File: src/rtl/imem_ctrl.sv
// Instruction RAM sequencer: arbitrates the single-port sync RAM between the
// program loader (LOAD) and the core fetch port (RUN), trapping misaligned PCs.
module imem_ctrl #(
  parameter int unsigned ADDR_WIDTH      = 32,
  parameter int unsigned INST_WIDTH      = 32,
  parameter int unsigned WORD_ADDR_WIDTH = 18,
  parameter logic [INST_WIDTH-1:0] NOP_INST = 32'h0000_0013
) (
  input  logic                       clk,
  input  logic                       rst,
  input  logic                       ld_en,
  input  logic                       ld_valid,
  input  logic [ADDR_WIDTH-1:0]      ld_addr,
  input  logic [INST_WIDTH-1:0]      ld_data,
  output logic                       ld_ready,
  output logic                       ld_err,
  output logic [WORD_ADDR_WIDTH:0]   ld_words,
  input  logic                       f_req,
  input  logic [ADDR_WIDTH-1:0]      f_pc,
  output logic                       f_ready,
  output logic                       f_valid,
  output logic [INST_WIDTH-1:0]      f_inst,
  output logic                       f_misalign,
  output logic                       core_stall,
  output logic [31:0]                fetch_cnt,
  output logic                       mem_en,
  output logic                       mem_we,
  output logic [WORD_ADDR_WIDTH-1:0] mem_addr,
  output logic [INST_WIDTH-1:0]      mem_wdata,
  input  logic [INST_WIDTH-1:0]      mem_rdata,
  output logic [1:0]                 dbg_state
);

  // Handshakes: a loader write is taken when ld_valid && ld_ready, a fetch when
  // f_req && f_ready; both ready signals depend only on state and ld_en.

  typedef enum logic [1:0] {
    S_IDLE = 2'd0,
    S_LOAD = 2'd1,
    S_RUN  = 2'd2
  } state_t;

  localparam logic [WORD_ADDR_WIDTH:0] LD_WORDS_MAX = {1'b1, {WORD_ADDR_WIDTH{1'b0}}};

  state_t state;
  state_t next_state;

  logic ld_acc;
  logic ld_aligned;
  logic ld_commit;
  logic f_acc;
  logic f_aligned;
  logic load_entry;

  assign dbg_state  = state;
  assign core_stall = (state != S_RUN);
  assign ld_ready   = (state == S_LOAD);
  assign f_ready    = (state == S_RUN) && !ld_en;

  assign ld_aligned = (ld_addr[1:0] == 2'b00);
  assign f_aligned  = (f_pc[1:0] == 2'b00);
  assign ld_acc     = ld_valid && ld_ready;
  assign f_acc      = f_req && f_ready;
  // Nothing reaches the RAM while reset is held, so a write in that cycle is lost.
  assign ld_commit  = ld_acc && ld_aligned && !rst;
  assign load_entry = (next_state == S_LOAD) && (state != S_LOAD);

  always_ff @(posedge clk) begin
    if (rst) state <= S_IDLE;
    else     state <= next_state;
  end

  always_comb begin
    next_state = state;
    case (state)
      S_IDLE:  next_state = ld_en ? S_LOAD : S_RUN;
      S_LOAD:  next_state = ld_en ? S_LOAD : S_RUN;
      S_RUN:   next_state = ld_en ? S_LOAD : S_RUN;
      default: next_state = S_IDLE;
    endcase
  end

  always_comb begin
    mem_en    = 1'b0;
    mem_we    = 1'b0;
    mem_addr  = '0;
    mem_wdata = '0;
    if (ld_commit) begin
      mem_en    = 1'b1;
      mem_we    = 1'b1;
      mem_addr  = ld_addr[WORD_ADDR_WIDTH+1:2];
      mem_wdata = ld_data;
    end else if (f_acc && f_aligned && !rst) begin
      mem_en   = 1'b1;
      mem_addr = f_pc[WORD_ADDR_WIDTH+1:2];
    end
  end

  always_ff @(posedge clk) begin
    if (rst) begin
      f_valid    <= 1'b0;
      f_misalign <= 1'b0;
      ld_err     <= 1'b0;
      ld_words   <= '0;
      fetch_cnt  <= '0;
    end else begin
      f_valid    <= f_acc;
      f_misalign <= f_acc && !f_aligned;
      ld_err     <= ld_acc && !ld_aligned;
      if (f_acc) fetch_cnt <= fetch_cnt + 32'd1;
      if (load_entry)
        ld_words <= '0;
      else if (ld_commit && ld_words != LD_WORDS_MAX)
        ld_words <= ld_words + 1'b1;
    end
  end

  always_comb begin
    f_inst = '0;
    if (f_valid) f_inst = f_misalign ? NOP_INST : mem_rdata;
  end

endmodule

File: config.mk
export PLATFORM = asap7
export DESIGN_NAME = imem_ctrl
export DESIGN_NICKNAME = d
export VERILOG_FILES = /design/src/rtl/imem_ctrl.sv
export SDC_FILE = /design/constraint.sdc
export NUM_CORES = 1
export LEC_CHECK = 0
export BUFFER_PORTS_ARGS = -buffer_cell BUFx2_ASAP7_75t_R
export CORE_MARGIN = 1.2
export CORE_UTILIZATION = 48
export CORNER = TC
export CTS_CLUSTER_DIAMETER = 8
export DETAILED_ROUTE_END_ITERATION = 8
export GPL_TIMING_DRIVEN = 0
export HOLD_SLACK_MARGIN = 8.0
export PLACE_DENSITY = 0.92
export SLEW_MARGIN = 20
export SYNTH_ARGS = -nofsm -noshare
export SYNTH_HDL_FRONTEND = slang
export SYNTH_SLANG_ARGS = --single-unit
File: constraint.sdc
# times in ps, capacitances in fF
create_clock -name clk -period 960 [get_ports clk]
set_input_delay 96 -clock clk [delete_from_list [all_inputs] [get_ports clk]]
set_output_delay 96 -clock clk [all_outputs]
set_load 2 [all_outputs]
File: asap7_excerpts/config.mk
# Some lines of asap7/config.mk
# The design's config.mk overrides what is set with ?=.
export DONT_USE_CELLS          = *x1p*_ASAP7* *xp*_ASAP7*
export DONT_USE_CELLS          += SDF* ICG*
export IO_PLACER_H             ?= M4
export IO_PLACER_V             ?= M5
export PLACE_DENSITY ?= 0.60
export MIN_ROUTING_LAYER       ?= M2
export MIN_CLK_ROUTING_LAYER   ?= M4
export MAX_ROUTING_LAYER       ?= M7
File: asap7_excerpts/tech.lef
# Some lines of asap7/lef/asap7_tech_1x_201209.lef
LAYER M1
  TYPE ROUTING ;
  DIRECTION VERTICAL ;
  PITCH 0.036 ;
  WIDTH 0.018 ;
END M1
LAYER M2
  TYPE ROUTING ;
  DIRECTION HORIZONTAL ;
  WIDTH 0.018 ;
  PITCH 0.045 0.036 ;
END M2
LAYER M3
  TYPE ROUTING ;
  DIRECTION VERTICAL ;
  PITCH 0.036 ;
  WIDTH 0.018 ;
END M3
LAYER M4
  TYPE ROUTING ;
  DIRECTION HORIZONTAL ;
  PITCH 0.048 ;
  WIDTH 0.024 ;
END M4
LAYER M5
  TYPE ROUTING ;
  DIRECTION VERTICAL ;
  PITCH 0.048 ;
  WIDTH 0.024 ;
END M5
LAYER M6
  TYPE ROUTING ;
  DIRECTION HORIZONTAL ;
  PITCH 0.064 ;
  WIDTH 0.032 ;
END M6
LAYER M7
  TYPE ROUTING ;
  DIRECTION VERTICAL ;
  PITCH 0.064 ;
  WIDTH 0.032 ;
  TYPE ROUTING ;
  DIRECTION VERTICAL ;
END M7
# Some lines of asap7/lef/asap7sc7p5t_28_R_1x_220121a.lef
SITE asap7sc7p5t
  CLASS CORE ;
  SIZE 0.054 BY 0.270 ;
END asap7sc7p5t
File: asap7_excerpts/setRC.tcl
# Some lines of asap7/setRC.tcl
# Resistance in kohm and capacitance in fF, per um of wire. Final timing uses extracted values instead.
set_layer_rc -layer M2 -resistance 4.62311E-02 -capacitance 1.84542E-01
set_layer_rc -layer M3 -resistance 3.63251E-02 -capacitance 1.53955E-01
set_layer_rc -layer M4 -resistance 2.03083E-02 -capacitance 1.89434E-01
set_layer_rc -layer M5 -resistance 1.93005E-02 -capacitance 1.71593E-01
set_layer_rc -layer M6 -resistance 1.18619E-02 -capacitance 1.76146E-01
set_layer_rc -layer M7 -resistance 1.25311E-02 -capacitance 1.47030E-01
set_wire_rc -signal -resistance 3.23151E-02 -capacitance 1.73323E-01
set_wire_rc -clock -resistance 5.13971E-02 -capacitance 1.44549E-01
File: asap7_excerpts/cells.lib
/* An excerpt, not the whole library; the values are those that the flow read. Cells: for some kinds
   of gate, the type with the most instances after synthesis (run 1). It also covers part of the
   worst setup path after layout (run 1). Delay tables are given for some arcs of that path, cut to
   the rows and columns near its slews and loads. Where several tables fit an arc's edges, the
   slowest sets its delay; tables that set no delay on this path are left out. All files have the
   units and conditions of the first. Everything else is left out. */
/* asap7/lib/NLDM/asap7sc7p5t_AO_RVT_TT_nldm_211120.lib.gz */
library (asap7sc7p5t_AO_RVT_TT_nldm_211120) {
  delay_model : table_lookup;
  capacitive_load_unit (1,ff);
  leakage_power_unit : "1pW";
  time_unit : "1ps";
  voltage_unit : "1V";
  nom_temperature : 25;
  nom_voltage : 0.7;
  operating_conditions (PVT_0P7V_25C) {
    process : 1;
    temperature : 25;
    voltage : 0.7;
  }
  lu_table_template (delay_template_7x7_x1) {
    variable_1 : input_net_transition;
    variable_2 : total_output_net_capacitance;
  }
  cell (AO22x1_ASAP7_75t_R) {
    area : 0.13122;
    pin (Y) {
      direction : output;
      function : "(A1 * A2) + (B1 * B2)";
      max_capacitance : 46.08;
      timing () {
        related_pin : "A2";
        timing_sense : positive_unate;
        timing_type : combinational;
        when : "(A1 * !B1 * B2)";
        cell_rise (delay_template_7x7_x1) {
          index_1 ("10, 20, 40");
          index_2 ("0.72, 1.44");
          values ( \
            "22.9466, 26.574", \
            "26.2418, 29.8596", \
            "31.8018, 35.4712" \
          );
        }
      }
    }
    pin (A1) {
      direction : input;
      capacitance : 0.373286;
    }
    pin (A2) {
      direction : input;
      capacitance : 0.408576;
    }
    pin (B1) {
      direction : input;
      capacitance : 0.396932;
    }
    pin (B2) {
      direction : input;
      capacitance : 0.423442;
    }
  }
}
/* asap7/lib/NLDM/asap7sc7p5t_INVBUF_RVT_TT_nldm_220122.lib.gz */
library (asap7sc7p5t_INVBUF_RVT_TT_nldm_211120) {
  lu_table_template (delay_template_7x7_x1) {
    variable_1 : input_net_transition;
    variable_2 : total_output_net_capacitance;
  }
  cell (BUFx2_ASAP7_75t_R) {
    area : 0.0729;
    pin (Y) {
      direction : output;
      function : "A";
      max_capacitance : 92.16;
      timing () {
        related_pin : "A";
        timing_sense : positive_unate;
        timing_type : combinational;
        cell_rise (delay_template_7x7_x1) {
          index_1 ("10, 20, 40, 80, 160");
          index_2 ("1.44, 2.88, 5.76, 11.52, 23.04");
          values ( \
            "18.9382, 22.2233, 28.3809, 39.8884, 62.7182", \
            "22.2077, 25.515, 31.5351, 43.0399, 65.9169", \
            "27.6291, 31.04, 37.1229, 48.6769, 71.4952", \
            "34.9755, 38.488, 44.615, 56.2311, 79.1033", \
            "44.65, 48.4698, 54.6971, 66.3408, 89.2373" \
          );
        }
      }
    }
    pin (A) {
      direction : input;
      capacitance : 0.534279;
    }
  }
  cell (INVx1_ASAP7_75t_R) {
    area : 0.04374;
    leakage_power () {
      value : 51.1588;
    }
    pin (Y) {
      direction : output;
      function : "!A";
      max_capacitance : 46.08;
      timing () {
        related_pin : "A";
        timing_sense : negative_unate;
        timing_type : combinational;
        cell_fall (delay_template_7x7_x1) {
          index_1 ("20, 40, 80");
          index_2 ("2.88, 5.76, 11.52");
          values ( \
            "18.4017, 27.697, 46.399", \
            "24.5832, 35.049, 53.655", \
            "33.1966, 47.1425, 68.0362" \
          );
        }
      }
    }
    pin (A) {
      direction : input;
      capacitance : 0.619928;
    }
  }
}
/* asap7/lib/NLDM/asap7sc7p5t_SEQ_RVT_TT_nldm_220123.lib */
library (asap7sc7p5t_SEQ_RVT_TT_nldm_220123) {
  cell (DFFHQNx1_ASAP7_75t_R) {
    area : 0.2916;
    leakage_power () {
      value : 229.737;
    }
    pin (QN) {
      direction : output;
      function : "IQN";
      max_capacitance : 46.08;
    }
    pin (CLK) {
      direction : input;
      capacitance : 0.474736;
    }
    pin (D) {
      direction : input;
      capacitance : 0.558822;
    }
    ff (IQN,IQNN) {
      clocked_on : "CLK";
      next_state : "!D";
    }
  }
}
/* asap7/lib/NLDM/asap7sc7p5t_SIMPLE_RVT_TT_nldm_211120.lib.gz */
library (asap7sc7p5t_SIMPLE_RVT_TT_nldm_211120) {
  lu_table_template (delay_template_7x7_x1) {
    variable_1 : input_net_transition;
    variable_2 : total_output_net_capacitance;
  }
  cell (AND2x2_ASAP7_75t_R) {
    area : 0.08748;
    leakage_power () {
      value : 149.786;
    }
    pin (Y) {
      direction : output;
      function : "(A * B)";
      max_capacitance : 92.16;
    }
    pin (A) {
      direction : input;
      capacitance : 0.483326;
    }
    pin (B) {
      direction : input;
      capacitance : 0.526322;
    }
  }
  cell (OR5x1_ASAP7_75t_R) {
    area : 0.11664;
    pin (Y) {
      direction : output;
      function : "(A) + (B) + (C) + (D) + (E)";
      max_capacitance : 46.08;
      timing () {
        related_pin : "A";
        timing_sense : positive_unate;
        timing_type : combinational;
        cell_fall (delay_template_7x7_x1) {
          index_1 ("20, 40");
          index_2 ("2.88, 5.76, 11.52");
          values ( \
            "51.4692, 63.3391, 83.8925", \
            "56.6735, 68.7139, 89.2753" \
          );
        }
      }
    }
    pin (A) {
      direction : input;
      capacitance : 0.516661;
    }
    pin (B) {
      direction : input;
      capacitance : 0.469667;
    }
    pin (C) {
      direction : input;
      capacitance : 0.468006;
    }
    pin (D) {
      direction : input;
      capacitance : 0.468636;
    }
    pin (E) {
      direction : input;
      capacitance : 0.505944;
    }
  }
}
# The excerpt's cells in the synthesized netlist (run 1)
synth_cells_by_type:
  columns: ["cell", "n", "total_area_um2"]
  rows:
  - ["INVx1", 61, 2.668]
  - ["DFFHQNx1", 56, 16.330]
  - ["AND2x2", 51, 4.461]
  - ["BUFx2", 23, 1.677]
  - ["AO22x1", 18, 2.362]
  - ["OR5x1", 10, 1.166]
  - ["other types (19)", 223, 23.168]
  - ["all cells", 442, 51.832]

# Cell delays on the worst setup path of the routed design (run 1)
# Extracted parasitics: loads include the wires, and delays are computed at the effective capacitance, not at the whole load.
layout_path_start:
  path_type: "register to output"
  launch_clk_at_ps: 60.1
layout_path_arcs:
  columns: ["cell", "arc", "edges", "wire_delay_in_ps", "input_transition_ps", "fanout", "load_fF", "cell_delay_ps", "out_arrival_ps"]
  rows:
  - ["DFFHQNx1", "CLK -> QN", "rise -> rise", 0.0, 47.4, 7, 4.84, 80.3, 140.4]
  - ["INVx1", "A -> Y", "rise -> fall", 0.1, 55.4, 4, 3.34, 29.7, 170.2]
  - ["OR5x1", "A -> Y", "fall -> fall", 0.3, 35.4, 6, 4.45, 61.8, 232.2]
  - ["BUFx2", "A -> Y", "fall -> fall", 0.4, 44.4, 10, 7.97, 43.0, 275.6]
  - ["INVx1", "A -> Y", "fall -> rise", 1.1, 33.7, 8, 5.79, 37.1, 313.8]
  - ["BUFx2", "A -> Y", "rise -> rise", 1.4, 57.8, 10, 5.90, 40.5, 355.8]
  - ["AO22x1", "A2 -> Y", "rise -> rise", 0.7, 31.4, 1, 1.31, 32.3, 388.8]
  - ["BUFx2", "A -> Y", "rise -> rise", 0.2, 17.8, 1, 2.26, 23.3, 412.3]
layout_path_end:
  t_arrival_ps: 412.5
  t_required_ps: 864.0
  slack_ps: 451.5

==> results.ini, run 1 <==
[run_status]
status = finished clean

[critical_path]
worstPathCellList = INVx1 -> OR5x1 -> BUFx2 -> INVx1 -> BUFx2 -> AO22x1 -> BUFx2
crit_path_max_fanout = 10
r2r_cells = 6
worstReg2RegEnd = fetch_cnt[22]$_SDFFE_PP0P_
start_kind = flip-flop
cp-end-kind = output pin
crit_type = reg -> out
cpMostUsedCell = BUFx2
critPathSlowestCell = DFFHQNx1
max_stage_delay_ps = 80
r2r_slack_ps = 618
regToRegStartpoint = fetch_cnt[1]$_SDFFE_PP0P_
arrival_ps = 413
critPathRequiredTime_ps = 864

[routing]
first_iter_violations = 113
first_pass_iters = 3
vias = 5320
drc = 0
ant_nets = 0
routed_via_density = 6.86
wl_per_cell_um = 2.09
drt-total-wl_mm = 1.62

[cts]
root_buffer = BUFx2
cts-resized-gates = 0
htreeDepth = 2
cts_made_buffers = 5
clk_latency_ps = 63
cts_tree = done
cts_setup_buffers = 0
cts_hold_buffers = 0
clockBufferDepth = 2
path_clk_slew_ps = 47
cts_sinks = 56

[layout]
seqCellArea_um2 = 16.3
multiInputGateArea_um2 = 30.6
area_growth_pct = 41.4
nets = 833
fin_util_pct = 71.1
layout_common_cells = 280 x BUFx2, 61 x INVx1, 56 x DFFHQNx1
drive_above_1_share_pct = 56.3
stdcell_count = 775
diodes = 0
final_common_cell = BUFx2
fillerInstances = 534

[logic_synthesis]
synth.top_cell.area_share_pct = 31.5
yosys_warnings = 1
synth_ff_type = DFFHQNx1
synthArstFlopShare_pct = 0
ys_seq_area_share_pct = 31.5
synth.area.top_cells = DFFHQNx1 32%, AND2x2 8.6%, AND3x1 7.8%, XNOR2x2 6.2%, OR3x1 6.1%
yosysTopAreaCell = DFFHQNx1
syn_avg_cell_area_um2 = 0.117
synth_seq_cells = 56
synth_cells = 442
ys_types = 25
synth_area_um2 = 51.8
syn-num-nets = 575

[timing]
setup_slack_ps = 451
setup_viol = 0
skew_ps = 7.54
rsz0062_at_grt = no
max_clock_freq_ghz = 1.97
worst_pin_slew_ps = 69.7
setup_tns_ps = 0
fin_crit_ps = 509
relSlewSlack_pct = 78.2
period_share_pct = 53.0
maxSlewViolCount = 0
hold_viol = 0

[place]
dp_hpwl_mm = 1.40
placedCellCount = 767
globalplace.congestion = 0.575
post-place-ws_ps = 490
port_buffers = 251

[global_routing]
grt_pass1_vias = 5199
grtUsageTotal_pct = 11.5
grt_pass1_wl_mm = 2.47
gr-total-overflow = 0
grt_max_degree = 17

[floorplanning]
die_x_um = 12.8
ioPinCount = 276
core_um2 = 103
die-area_um2 = 164
initial_core_util_pct = 50.3
core.rowCount = 37
die_y_um = 12.8

[pwr]
power.density_nw_per_um2 = 1690
ir_worst_vdd_mv = 1.13
leakagePower_uw = 0.0804
p_total_uw = 124

[min_path]
worstHoldPathCells = 2
hold_class = in -> reg
min_to = ld_err$_SDFF_PP0_
hp-start = ld_valid

[flow_run]
max_cap_viol_count = 0

[layout make-up]
cell class	instances	share of cell area, %
flip-flops and latches	56	22.3
plain buffers	26	2.81
clock buffers	8	1.35
repair buffers	251	25.0
well taps	74	2.94
multi-input cells	296	41.8
inverters	64	3.88
[routing by layer]
| metal | vias up | routed length (µm) | track usage, % |
|---|---|---|---|
| M7 | - | 0 | 0 |
| M6 | 0 | 0 | 0 |
| M5 | 0 | 177 | 6.37 |
| M4 | 193 | 178 | 3.65 |
| M3 | 492 | 741 | 22.6 |
| M2 | 2597 | 519 | 23.6 |
| M1 | 2038 | - | - |
[Yosys cell counts (2+ instances only)]
cell,instances
DFFHQNx1,56
AOI21x1,9
NAND2x1,5
AO22x1,18
BUFx2,23
OR2x2,15
OR4x1,28
AND2x2,51
AO31x2,2
AND4x1,5
XNOR2x2,20
NOR2x1,5
AND5x1,2
OR5x1,10
AND3x1,46
INVx2,3
OAI21x1,20
OA211x2,10
INVx1,61
BUFx6f,2
OR3x1,36
AO21x1,4
OA21x2,9
[cell families (layout without fill, tap and decap cells)]
family / after synthesis / after routing / synth area share (%)
AOI/OAI and AO/OA: 72 / 72 / 16.7
buffers and inverters: 90 / 349 / 9.45
and+or+nand+nor: 204 / 204 / 36.2
xor gates and xnor gates: 20 / 20 / 6.19
DFF: 56 / 56 / 31.5
[critical path, delay by kind of cell (launching register included)]
family	cells	cell delay, ps
compound gates	1	32
flops	1	80
buf+inv	5	174
simple gates	1	62
[worst max path at each step]
stage                                  startpoint             to  slack [ps]  depth (start not counted)
after floorplan                        ld_addr[0]  mem_wdata[22]         554                          6
after global placement                 ld_addr[0]   mem_addr[16]         492                          8
after detailed placement               ld_addr[0]    mem_addr[8]         490                          8
after CTS                 dbg_state[1]$_SDFF_PP0_    mem_addr[8]         459                          7
after global routing      dbg_state[1]$_SDFF_PP0_    mem_addr[8]         438                          7
final                     dbg_state[1]$_SDFF_PP0_    mem_addr[8]         451                          7
[registers in the layout (all words and copies together), names as in the netlist]
| signal | cells |
|---|---|
| fetch_cnt | 32 |
| ld_words | 19 |
| dbg_state | 2 |
| f_misalign | 1 |
| f_valid | 1 |
| ld_err | 1 |
[report_power, final]
group / switching (µW) / internal (µW)
sequential: 0.352 / 68.6
combinational: 5.69 / 8.17
clock: 22.2 / 18.5
total: 28.2 / 95.2
[through the flow]
stage | hold slack (ps) | cell area, µm²
after global placement | 67.4 | 72.3
after global routing | 41.9 | 73.3
final | 44.7 | 73.3
after detailed placement | 69.2 | 72.3
after CTS | 44.4 | 73.3
after floorplan | 66.7 | 51.8
No activity file was read; power rests on OpenSTA's default activity.
==> inputs of run 2 (changes only) <==
- ABC_AREA: default -> 1
- CORE_UTILIZATION: 48 -> 44
- PLACE_DENSITY: 0.92 -> 0.83
- clock period: 960 -> 450 ps (I/O delays scaled with it)
==> run 2 against run 1 <==
Design area rose by 25%. Die area rose by 36%. Setup slack got worse by 390 ps. Non-clock buffer count rose by 10. Worst hold slack got worse by 32 ps. Synthesized cell count rose by 42%. Sequential power rose by 110%.
==> results.ini, run 2 <==
[logic_synthesis]
ys_types = 28  ; +12%
post-synth-top-count-cell = NAND2x1
yosys_warnings = 1  ; unchanged
synth_ff_type = DFFHQNx1
ys_seq_area_share_pct = 23.6  ; -7.9 points
synth_cells = 627  ; +42%
yosysTopAreaCell = DFFHQNx1
syn_avg_cell_area_um2 = 0.110  ; -6.0%
synth_seq_cells = 56  ; unchanged
syn-num-nets = 760  ; +32%
synthArstFlopShare_pct = 0  ; unchanged
synth_area_um2 = 69.1  ; +33%
synth.area.top_cells = DFFHQNx1 24%, NAND2x1 13%, NOR2x1 12%, AOI21x1 7.3%, AND2x2 6.8%
yosys-top-cells-count = 103 x NAND2x1, 98 x NOR2x1, 68 x INVx1
synth.top_cell.area_share_pct = 23.6  ; -7.9 points

[floorplanning]
ioPinCount = 276  ; unchanged
die_x_um = 14.9  ; +17%
die-area_um2 = 223  ; +36%
core_um2 = 152  ; +47%
initial_core_util_pct = 45.6  ; -4.7 points
die_y_um = 14.9  ; +17%
core.rowCount = 45  ; +22%

[layout]
nets = 1021  ; +23%
drive_above_1_share_pct = 43.2  ; -13 points
stdcell_area_um2 = 91.3  ; +25%
area_growth_pct = 32.1
regMostFlops = fetch_cnt
diodes = 0  ; unchanged
layout_common_cells = 280 x BUFx2, 103 x NAND2x1, 98 x NOR2x1
largest_reg_flops = 32  ; unchanged
final_common_cell = BUFx2

[timing]
fin_crit_ps = 392
rsz0062_at_grt = no
maxSlewViolCount = 0  ; unchanged
relSlewSlack_pct = 73.0  ; -5.2 points
hold_viol = 0  ; unchanged
max_clock_freq_ghz = 2.55
setup_viol = 0  ; unchanged
period_share_pct = 87.1
skew_ps = 7.02  ; -0.517 ps
worst_pin_slew_ps = 86.3  ; +16.5 ps
hold_slack_ps = 12.3  ; -32.3 ps
setup_tns_ps = 0  ; unchanged

[cts]
cts_made_buffers = 5  ; unchanged
cts-resized-gates = 0  ; unchanged
clockBufferDepth = 2  ; unchanged
path_clk_slew_ps = 33  ; -15 ps
cts_hold_buffers = 4  ; +4
root_buffer = BUFx4
cts_sinks = 56  ; unchanged
cts_setup_buffers = 0  ; unchanged
htreeDepth = 2  ; unchanged
clk_latency_ps = 65  ; about the same
cts_tree = done

[critical_path]
start_kind = flip-flop
worstPathCellList = NAND2x2 -> NOR2x2 -> NAND2x2 -> NOR2x1 -> BUFx2 -> AO32x1 -> BUFx2
crit_type = reg -> out
crit_start = dbg_state[0]$_SDFF_PP0_
critPathRequiredTime_ps = 405  ; -459 ps
arrival_ps = 347  ; -66 ps
crit_path_max_fanout = 10  ; unchanged
regToRegStartpoint = fetch_cnt[0]$_SDFFE_PP0P_
max_stage_delay_ps = 77  ; -3 ps
cp-end-kind = output pin
critPathSlowestCell = DFFHQNx1

[place]
dp_hpwl_mm = 1.75  ; +25%
place_area_um2 = 89.9  ; +24%
port_buffers = 250  ; -0.40%
globalplace.congestion = 0.609  ; +6.0%

[pwr]
power_frac_clock_pct = 29.9  ; -3.0 points
ir_worst_vdd_mv = 1.60  ; +42%
internal_power_uw = 192  ; +100%
p_comb_share_pct = 14.5  ; +3.2 points
power_switching_uw = 72.9  ; +160%
pwr-share-seq_pct = 55.6  ; -0.2 points
p_total_uw = 265  ; +110%
p_sw_share_pct = 27.5  ; +4.7 points
leakagePower_uw = 0.0870  ; +8.3%
power.density_nw_per_um2 = 2900  ; +72%

[global_routing]
grtUsageTotal_pct = 10.9  ; -0.61 points
gr-usage-m2_pct = 23.3  ; -0.31 points
use_m3_pct = 21.4  ; -1.1 points
busiest_layer = M2
use_m4_pct = 4.04  ; +0.39 points
gr-total-overflow = 0  ; unchanged
grt_pass1_vias = 5846  ; +12%
grt_pass1_wl_mm = 3.12  ; +26%
grt_max_degree = 20  ; +3

[run_status]
status = finished clean

[routing]
m2_length_um = 761  ; +47%
wl_m4_um = 240  ; +35%
first_pass_iters = 3  ; unchanged
drt-total-wl_mm = 2.05  ; +27%
wl_m3_um = 938  ; +27%
vias = 6301  ; +18%
ant_nets = 0  ; unchanged
wl_per_cell_um = 2.10  ; +0.57%
first_iter_violations = 112  ; -0.88%
drc = 0  ; unchanged
routed_via_density = 6.44  ; -6.2%

[flow_run]
max_cap_viol_count = 0  ; unchanged

[min_path]
hold_class = in -> reg
hp-start = ld_addr[1]

-- run 2: cell types whose count changed after synthesis, moves of 10 or more --
cell | before | now
XNOR2x2 | 20 | 0
OR5x1 | 10 | 0
AO32x1 | 0 | 18
OR2x2 | 15 | 1
AOI21x1 | 9 | 43
NOR2x1 | 5 | 98
AO21x1 | 4 | 14
NAND2x1 | 5 | 103
OR3x1 | 36 | 0
OR4x1 | 28 | 1
AO22x1 | 18 | 0
NOR3x1 | 1 | 19
-- run 2: worst paths after layout --
| path | to | slack [ps] | cells after the start |
|---|---|---|---|
| max | mem_addr[8] | 58 | 7 |
| min reg2reg | fetch_cnt[9]$_SDFFE_PP0P_ | 62 | 1 |
| max reg2reg | fetch_cnt[12]$_SDFFE_PP0P_ | 137 | 8 |
| min | ld_err$_SDFF_PP0_ | 12 | 2 |
-- run 2: layout make-up --
type	count	area, µm²
Timing Repair Buffer	254	18.5
Clock inverter	3	0.525
Clock buffer	5	0.510
Multi-Input combinational cell	466	46.8
Buffer	33	2.68
Inverter	72	3.27
Fill cell	855	60.3
Tap cell	90	2.62
Sequential cell	56	16.3
-- run 2: cells by family (layout without fill, tap and decap cells) --
kind of cell | after synthesis | in the layout | synth area share, %
AO/OA/AOI/OAI | 117 | 117 | 19.1
flip-flops | 56 | 56 | 23.6
buffers and inverters | 105 | 367 | 8.61
AND/OR/NAND/NOR | 344 | 344 | 47.4
XOR/XNOR | 5 | 5 | 1.16
-- run 2: power by group through the flow --
stage          clock network, µW  logic [µW]  registers, µW
2_1_floorplan                  0        16.5            154
4_1_cts                     81.4        38.4            147
3_3_place_gp                   0        37.6            154
5_1_grt                     85.1        39.9            147
6_report                    79.2        38.4            147
3_5_place_dp                   0        37.8            154
-- run 2: routing by layer --
metal  part of all wire, %  vias up
M1                       -     2536
M2                      37     3202
M3                      46      457
M4                      12      104
M5                     5.5        2
M6                       0        0
M7                       0        -
-- run 2: critical path, delay by kind of cell (launching register included) --
kind | cells | cell delay (ps)
simple gates | 4 | 109
buf+inv | 2 | 59
flops | 1 | 77
compound gates | 1 | 36
-- run 2: metrics by stage --
step	util, %	instances	worst slack, ps
finish	60.2	979	58.0
global route	60.2	979	41.9
CTS	60.2	979	54.7
detailed placement	59.3	967	128
global placement	59.3	967	129
floorplan	-	627	164
